==> src/rtl/vga_scanout_if.sv <==
// Framebuffer-in / VGA-out bundle for vga_scanout.
// master: the scanout engine; slave: the framebuffer producer / display monitor.
interface vga_scanout_if;
  logic [1199:0] framebuffer;
  logic [3:0]    red_out;
  logic [3:0]    green_out;
  logic [3:0]    blue_out;
  logic          h_sync_out;
  logic          v_sync_out;
  logic          frame_start;

  modport master (
    input  framebuffer,
    output red_out, green_out, blue_out, h_sync_out, v_sync_out, frame_start
  );

  modport slave (
    output framebuffer,
    input  red_out, green_out, blue_out, h_sync_out, v_sync_out, frame_start
  );
endinterface

==> src/rtl/vga_scanout.sv <==
// 640x480@60 VGA scanout of a 40x30 cell framebuffer (16x16-pixel cells), snapshotted per frame.
// Optional macro CELL_GRID_EN draws a 12'h444 line on every cell boundary.
module vga_scanout #(
  parameter logic [11:0] FG_COLOR  = 12'hFFF,
  parameter logic [11:0] BG_COLOR  = 12'h000,
  parameter int unsigned H_VISIBLE = 640,
  parameter int unsigned H_FRONT   = 16,
  parameter int unsigned H_SYNC    = 96,
  parameter int unsigned H_BACK    = 48,
  parameter int unsigned V_VISIBLE = 480,
  parameter int unsigned V_FRONT   = 10,
  parameter int unsigned V_SYNC    = 2,
  parameter int unsigned V_BACK    = 33
) (
  input  logic          clock,
  input  logic          reset_button,
  vga_scanout_if.master vga
);

  localparam int unsigned H_TOTAL = H_VISIBLE + H_FRONT + H_SYNC + H_BACK;
  localparam int unsigned V_TOTAL = V_VISIBLE + V_FRONT + V_SYNC + V_BACK;

  localparam logic [9:0] H_LAST       = 10'(H_TOTAL - 1);
  localparam logic [9:0] V_LAST       = 10'(V_TOTAL - 1);
  localparam logic [9:0] H_VIS_END    = 10'(H_VISIBLE);
  localparam logic [9:0] V_VIS_END    = 10'(V_VISIBLE);
  localparam logic [9:0] H_SYNC_FIRST = 10'(H_VISIBLE + H_FRONT);
  localparam logic [9:0] H_SYNC_LAST  = 10'(H_VISIBLE + H_FRONT + H_SYNC - 1);
  localparam logic [9:0] V_SYNC_FIRST = 10'(V_VISIBLE + V_FRONT);
  localparam logic [9:0] V_SYNC_LAST  = 10'(V_VISIBLE + V_FRONT + V_SYNC - 1);

  logic          pix_en_q;
  logic [9:0]    h_count_q, h_count_d;
  logic [9:0]    v_count_q, v_count_d;
  logic [1199:0] snapshot_q, snapshot_d;
  logic [11:0]   rgb_q, rgb_d;
  logic          h_sync_q, h_sync_d;
  logic          v_sync_q, v_sync_d;
  logic          frame_start_q, frame_start_d;

  logic          visible;
  logic          snap_now;
  logic [4:0]    row;
  logic [5:0]    col;
  logic [10:0]   cell_idx;
  logic          cell_lit;
  logic [11:0]   pixel_color;

  assign visible  = (h_count_q < H_VIS_END) && (v_count_q < V_VIS_END);
  assign row      = v_count_q[8:4];
  assign col      = h_count_q[9:4];
  assign cell_idx = 11'(row) * 11'd40 + 11'(col);
  assign cell_lit = snapshot_q[cell_idx];
  // Snapshot at the first pixel of vertical blanking so a frame never tears.
  assign snap_now = pix_en_q && (h_count_q == 10'd0) && (v_count_q == V_VIS_END);

`ifdef CELL_GRID_EN
  assign pixel_color = ((h_count_q[3:0] == 4'd0) || (v_count_q[3:0] == 4'd0)) ? 12'h444 :
                       (cell_lit ? FG_COLOR : BG_COLOR);
`else
  assign pixel_color = cell_lit ? FG_COLOR : BG_COLOR;
`endif

  always_comb begin
    h_count_d     = h_count_q;
    v_count_d     = v_count_q;
    snapshot_d    = snapshot_q;
    rgb_d         = rgb_q;
    h_sync_d      = h_sync_q;
    v_sync_d      = v_sync_q;
    frame_start_d = snap_now;
    if (pix_en_q) begin
      if (h_count_q == H_LAST) begin
        h_count_d = 10'd0;
        v_count_d = (v_count_q == V_LAST) ? 10'd0 : v_count_q + 10'd1;
      end else begin
        h_count_d = h_count_q + 10'd1;
      end
      // Colour and syncs come from the same counts, so they stay aligned one pixel later.
      h_sync_d = !((h_count_q >= H_SYNC_FIRST) && (h_count_q <= H_SYNC_LAST));
      v_sync_d = !((v_count_q >= V_SYNC_FIRST) && (v_count_q <= V_SYNC_LAST));
      rgb_d    = visible ? pixel_color : 12'h000;
      if (snap_now) begin
        snapshot_d = vga.framebuffer;
      end
    end
  end

  always_ff @(posedge clock or negedge reset_button) begin
    if (!reset_button) begin
      pix_en_q      <= 1'b0;
      h_count_q     <= 10'd0;
      v_count_q     <= 10'd0;
      snapshot_q    <= '0;
      rgb_q         <= 12'h000;
      h_sync_q      <= 1'b1;
      v_sync_q      <= 1'b1;
      frame_start_q <= 1'b0;
    end else begin
      pix_en_q      <= ~pix_en_q;
      h_count_q     <= h_count_d;
      v_count_q     <= v_count_d;
      snapshot_q    <= snapshot_d;
      rgb_q         <= rgb_d;
      h_sync_q      <= h_sync_d;
      v_sync_q      <= v_sync_d;
      frame_start_q <= frame_start_d;
    end
  end

  assign vga.red_out     = rgb_q[11:8];
  assign vga.green_out   = rgb_q[7:4];
  assign vga.blue_out    = rgb_q[3:0];
  assign vga.h_sync_out  = h_sync_q;
  assign vga.v_sync_out  = v_sync_q;
  assign vga.frame_start = frame_start_q;

endmodule

==> src/flat_wrapper.sv <==
// flat-port wrapper written by rule: the top's interface ports become plain ports
module vga_scanout_flat 
#(
  parameter logic [11:0] FG_COLOR  = 12'hFFF,
  parameter logic [11:0] BG_COLOR  = 12'h000,
  parameter int unsigned H_VISIBLE = 640,
  parameter int unsigned H_FRONT   = 16,
  parameter int unsigned H_SYNC    = 96,
  parameter int unsigned H_BACK    = 48,
  parameter int unsigned V_VISIBLE = 480,
  parameter int unsigned V_FRONT   = 10,
  parameter int unsigned V_SYNC    = 2,
  parameter int unsigned V_BACK    = 33
)
  (clock, reset_button, vga_framebuffer, vga_red_out, vga_green_out, vga_blue_out, vga_h_sync_out, vga_v_sync_out, vga_frame_start);
  vga_scanout_if vga_i ();
  input  logic clock;
  input  logic reset_button;
  input wire logic [$bits(vga_i.framebuffer)-1:0] vga_framebuffer;
  output wire logic [$bits(vga_i.red_out)-1:0] vga_red_out;
  output wire logic [$bits(vga_i.green_out)-1:0] vga_green_out;
  output wire logic [$bits(vga_i.blue_out)-1:0] vga_blue_out;
  output wire logic [$bits(vga_i.h_sync_out)-1:0] vga_h_sync_out;
  output wire logic [$bits(vga_i.v_sync_out)-1:0] vga_v_sync_out;
  output wire logic [$bits(vga_i.frame_start)-1:0] vga_frame_start;
  assign vga_i.framebuffer = vga_framebuffer;
  assign vga_red_out = vga_i.red_out;
  assign vga_green_out = vga_i.green_out;
  assign vga_blue_out = vga_i.blue_out;
  assign vga_h_sync_out = vga_i.h_sync_out;
  assign vga_v_sync_out = vga_i.v_sync_out;
  assign vga_frame_start = vga_i.frame_start;
  vga_scanout #(.FG_COLOR(FG_COLOR), .BG_COLOR(BG_COLOR), .H_VISIBLE(H_VISIBLE), .H_FRONT(H_FRONT), .H_SYNC(H_SYNC), .H_BACK(H_BACK), .V_VISIBLE(V_VISIBLE), .V_FRONT(V_FRONT), .V_SYNC(V_SYNC), .V_BACK(V_BACK)) u_core (.clock(clock), .reset_button(reset_button), .vga(vga_i));
endmodule
==> config.mk <==
export PLATFORM = ihp-sg13g2
export DESIGN_NAME = vga_scanout_flat
export DESIGN_NICKNAME = d
export VERILOG_FILES = /design/src/rtl/vga_scanout_if.sv /design/src/rtl/vga_scanout.sv /design/src/flat_wrapper.sv
export SDC_FILE = /design/constraint.sdc
export NUM_CORES = 2
export LEC_CHECK = 0
export ABC_AREA = 1
export BUFFER_PORTS_ARGS = -buffer_cell sg13g2_buf_2
export CAP_MARGIN = 20
export CELL_PAD_IN_SITES_DETAIL_PLACEMENT = 1
export CELL_PAD_IN_SITES_GLOBAL_PLACEMENT = 1
export CORE_MARGIN = 17
export CORE_UTILIZATION = 49
export DETAILED_ROUTE_END_ITERATION = 8
export GPL_TIMING_DRIVEN = 1
export PLACE_DENSITY = 0.95
export SETUP_SLACK_MARGIN = 0.2
export SLEW_MARGIN = 20
export SYNTH_ARGS = -nofsm -noshare
export SYNTH_HDL_FRONTEND = slang
export SYNTH_SLANG_ARGS = --single-unit
==> constraint.sdc <==
create_clock -name clock -period 2.7 [get_ports clock]
set_input_delay 0.54 -clock clock [delete_from_list [all_inputs] [get_ports clock]]
set_output_delay 0.54 -clock clock [all_outputs]
set_load 0.05 [all_outputs]
After elaboration in Yosys (flattened, before gate mapping) --
Cells that the tools add are included.
Storage, ports and cells: bits in registers 1236, latch bits 0, RAM bits 0, ROM bits 0, input bits 1202, output and inout bits 15, logic and storage cells 39, memories kept 0
Cells by class: add/sub/neg operators 3, multipliers 1, divide/modulo/power cells 0, order comparisons 7, equal/unequal tests 3, shift-type cells 0, mux-type cells 6, bitwise logic cells 1, reductions and logical operators 10
Operators with widths (number):
- 12-bit two-way mux | 2
- 10-bit by 1-bit adder with 10-bit output, second input constant | 2
- 10-bit == test, second input constant | 2
- 10-bit two-way mux | 2
- 11-bit by 12-bit less-than comparator with 1-bit output, second input constant | 1
- 11-bit by 6-bit adder with 11-bit output | 1
- 1-bit binary-select mux with 11-bit select | 1
- 10-bit by 9-bit == test with 1-bit output, second input constant | 1
- 10-bit >= comparator, second input constant | 1
- 10-bit by 9-bit >= comparator with 1-bit output, second input constant | 1
- 10-bit less-or-equal comparator, second input constant | 1
- 10-bit by 9-bit less-or-equal comparator with 1-bit output, second input constant | 1
- 10-bit logical NOT | 1
- 10-bit less-than comparator, second input constant | 1
- 10-bit by 9-bit less-than comparator with 1-bit output, second input constant | 1
- 5-bit by 3-bit multiplier with 8-bit output, second input constant | 1
- 1-bit logical AND | 5
- 2-bit AND reduction | 2
- 1-bit logical NOT | 2
- 1-bit two-way mux | 1
- 1-bit inverter | 1

Logic depth before layout (Yosys ltp) --
depth after elaboration 6, gate-level depth with buffers 22, gate-level depth less buffers 19

Worst setup path after synthesis --
Ideal clock, no wire load.
path kind reg-to-reg, start reg u_core.h_count_q[4], end reg u_core.rgb_q[10], library setup time 0.119 ns, arrival time 1.442 ns, required time 2.581 ns, setup slack 1.139 ns, stages on the path, launching flop included 21, path buffers 6, clock period less this slack 1.561 ns, path through dfrbpq_1 > buf_8 > inv_1 > buf_4 > nor2_1 > buf_4 > buf_4 > buf_8 > buf_8 > nand2_1 > nand3_1 > nand3_1 > nand3_1 > nand3_1 > nand2_1 > nand3_1 > nand2_1 > nand3_1 > nand2_2 > nand2_2 > nand2_2
Between the ends: cells in the longest elaborated chain, start to end 5, elaborated cells on any way between the ends 7, those cells by class 1 x add/sub; 1 x order compare; 4 x mux; 1 x reduce/logical
Ends and longest elaborated chain:
- from (decl) | RTL line vga_scanout.sv:33 | logic [9:0] h_count_q, h_count_d;
- from (signal assigned) | RTL line vga_scanout.sv:101 | h_count_q <= h_count_d;
- 11-bit by 6-bit adder with 11-bit output | RTL line vga_scanout.sv:52 | assign cell_idx = 11'(row) * 11'd40 + 11'(col);
- 1-bit binary-select mux with 11-bit select | RTL line vga_scanout.sv:53 | assign cell_lit = snapshot_q[cell_idx];
- 1-bit two-way mux (implied by the code) | RTL line vga_scanout.sv:53
- 12-bit two-way mux | RTL line vga_scanout.sv:61 | assign pixel_color = cell_lit ? FG_COLOR : BG_COLOR;
- 12-bit two-way mux * | RTL line vga_scanout.sv:82 | rgb_d = visible ? pixel_color : 12'h000;
- to (signal assigned) | RTL line vga_scanout.sv:104 | rgb_q <= rgb_d;
- to (decl) | RTL line vga_scanout.sv:36 | logic [11:0] rgb_q, rgb_d;
Mark *: on every way between the ends. The rest lies on a longest branch, timed or not. The select of a mux whose other input is x is not followed. A chain may end at the register's enable or synchronous reset.

Final worst setup path --
Ends and elaborated chain as after synthesis.

==> results.cfg <==
[clock_network]
cts_tree = built
cts_buffers = 203
cts.sinks = 1225
hold_buffers = 0
clk_pin_slew_ns = 0.03
cts.htree.levels = 5
cts.path.max_buffers = 4
clk_latency_ns = 0.43
cts-root-buf = buf_16

[floorplan]
rows = 123
die_area_um2 = 252000
initial_utilization_pct = 49.4
pin_count = 1217
die_y_um = 502
core_um2 = 217000
fp.dieW_um = 502
tap-cell-count = 0

[critical_path]
start_kind = register
crit_required_ns = 3.00
cp_max_fo = 8
cp.arrival_ns = 2.69
end_kind = register
path_class = reg -> reg

[timing]
rsz0062_at_grt = false
setup_violations = 0
timing.final.crit_share_pct = 88.5
setup_tns_ns = 0
slew_violations = 0
drv_fanout = 1
finalCriticalPeriod_ns = 2.39
tightest_slew_ns = 0.523
hold_viol = 0
final.setup.worst_slack_ns = 0.311
clock.fmax_mhz = 419
fin_worst_skew_ns = 0.0208
hold_ws_ns = 0.282
slew_headroom_pct = 79.1

[synthesis]
syn-num-nets = 7167
postSynthCellCount = 5965
ys_seq_area_share_pct = 55.9
ys_types = 35
ys_warn_count = 1
avgSynthCellArea_um2 = 18.0
ys.flop_type = dfrbpq_1
netlist_area_um2 = 107000
synth-seq-cells = 1225

[grt]
grtUsagemetal2_pct = 50.3
grt_pass1_wl_mm = 566
grt_util_metal4_pct = 4.19
grt_max_degree = 17
grt_usage_pct = 20.3
grt_busiest_layer = Metal2
grt_pass1_vias = 58600
antenna_found_initial = 4
grt.overflow.total = 0
metal3_usage_pct = 28.6

[outcome]
violations = fanout limit
status = complete, but fails checks

[final_layout]
fillers = 13600
final_common_cell = buf_2
seqCellArea_um2 = 60000
drive_above_1_share_pct = 21.2
area_delta_synth_final_pct = 21.2
multi_input_area_um2 = 38800
fin_nets = 9071
final_area_um2 = 130000
final_cell_mix = buf_2 (1,350), dfrbpq_1 (1,224), nand2_1 (977)

[job]
drv_cap = 0

[route]
ant_nets = 0
via_count = 60700
route.metal4.wl_mm = 49.1
metal3_length_mm = 165
metal2_length_mm = 197
drc = 0
wl_per_cell_um = 52.6
drt-total-wl_mm = 414
vias_per_cell = 7.70
firstDrtPassIters = 5
drtIter0Drc = 6433

[pwr]
finalPower_uw = 43200
p_leak_uw = 5.56
peakVddDrop_v = 0.00842
power_per_cell_area_nw_per_um2 = 332

[placed_design]
place_ws_ns = 0.119
hpwl_mm = 305
placed_area_um2 = 120000
gp_congestion = 0.648
portBuffers = 1216

[worst_hold_path]
worst_hold_path_type = in -> reg
metal layers:
metal,part of all wire [%],vias up
Metal5,0.78,-
Metal4,12,161
Metal2,48,30700
Metal3,40,4971
Metal1,-,24800
final timing paths:
kind	from	end	slack, ns	depth (start not counted)
worst max register to register	u_core.h_count_q[4]	u_core.rgb_q[10]	0.31	18
worst min register to register	u_core.vga.v_sync_out	u_core.vga.v_sync_out	0.30	2
worst min-delay path	vga_framebuffer[492]	u_core.snapshot_q[492]	0.28	3
max in group asynchronous	reset_button	u_core.snapshot_q[110]	1.28	6
worst max-delay path	u_core.h_count_q[4]	u_core.rgb_q[10]	0.31	18
min in group asynchronous	reset_button	u_core.snapshot_q[195]	0.56	3
metrics by stage:
stage | std cells | util [%]
final | 7876 | 59.9
after global routing | 7876 | 59.9
after CTS | 7864 | 59.7
after detailed placement | 7653 | 55.3
after global placement | 7652 | 55.3
after floorplan | 5965 | -
worst max-delay path, stage by stage (launching register included):
cell and delay (ns):
dfrbpq_1 0.24, buf_4 0.16, buf_4 0.14, buf_1 0.14
buf_1 0.18, buf_1 0.18, buf_1 0.21, o21ai_1 0.12
nand2_1 0.06, nand3_1 0.12, nand3_1 0.09, nand3_1 0.13
nand3_1 0.07, nand3_1 0.14, nand2_1 0.08, nand3_1 0.10
nand2_2 0.06, nand2_2 0.05, nand2_2 0.03
registers in the layout (all words and copies together), names as in the netlist:
name and cells:
u_core.h_count_q 10, u_core.pix_en_q 1, u_core.rgb_q 1, u_core.snapshot_q 1200, u_core.v_count_q 10, u_core.vga.frame_start 1
u_core.vga.h_sync_out 1, u_core.vga.v_sync_out 1
cell type report:
cell class	instances	share of cell area [%]
repair buffers	2155	14.5
clock inverters	1	0.00418
multi-input cells	3749	29.8
diodes	1	0.00418
clock buffers	210	7.32
flip-flops and latches	1225	46.1
inverters	535	2.26
logic make-up (layout without fill, tap and decap cells):
group | Yosys count | count (layout) | share of synthesized area (%)
flops | 1225 | 1225 | 55.9
mux | 698 | 698 | 11.8
simple gates | 1804 | 1804 | 13.5
buf+inv | 991 | 2901 | 8.02
xor+xnor | 22 | 22 | 0.297
compound gates | 1225 | 1225 | 10.5
other cells | 0 | 1 | 0
synthesized netlist by cell type (14+ instances only):
| master | n | area, µm² |
|---|---|---|
| nand2_1 | 977 | 7090 |
| nor3_1 | 51 | 463 |
| mux2_1 | 698 | 12700 |
| nand2b_1 | 57 | 517 |
| a21oi_1 | 419 | 3800 |
| buf_4 | 151 | 2190 |
| nand3_1 | 533 | 4840 |
| xnor2_1 | 17 | 247 |
| o21ai_1 | 714 | 6480 |
| dfrbpq_1 | 1225 | 60000 |
| inv_1 | 528 | 2870 |
| nand2_2 | 14 | 152 |
| buf_8 | 49 | 1160 |
| buf_2 | 218 | 1980 |
| a22oi_1 | 83 | 900 |
| buf_1 | 36 | 261 |
| nor2_1 | 133 | 965 |
where the power goes:
group,switching [µW],internal [µW],total [µW]
Sequential,300,23600,23900
Combinational,880,796,1680
Clock,6220,11300,17600
timing repair:
item / 4_1_cts / 5_1_grt
setup buffers: 0 / 11
setup endpoints to repair: 1 / 2
gates resized for setup: 18 / 60
pin swaps: 2 / 13
hold endpoints to repair: 0 / 0
No activity file was read; power rests on OpenSTA's default activity.
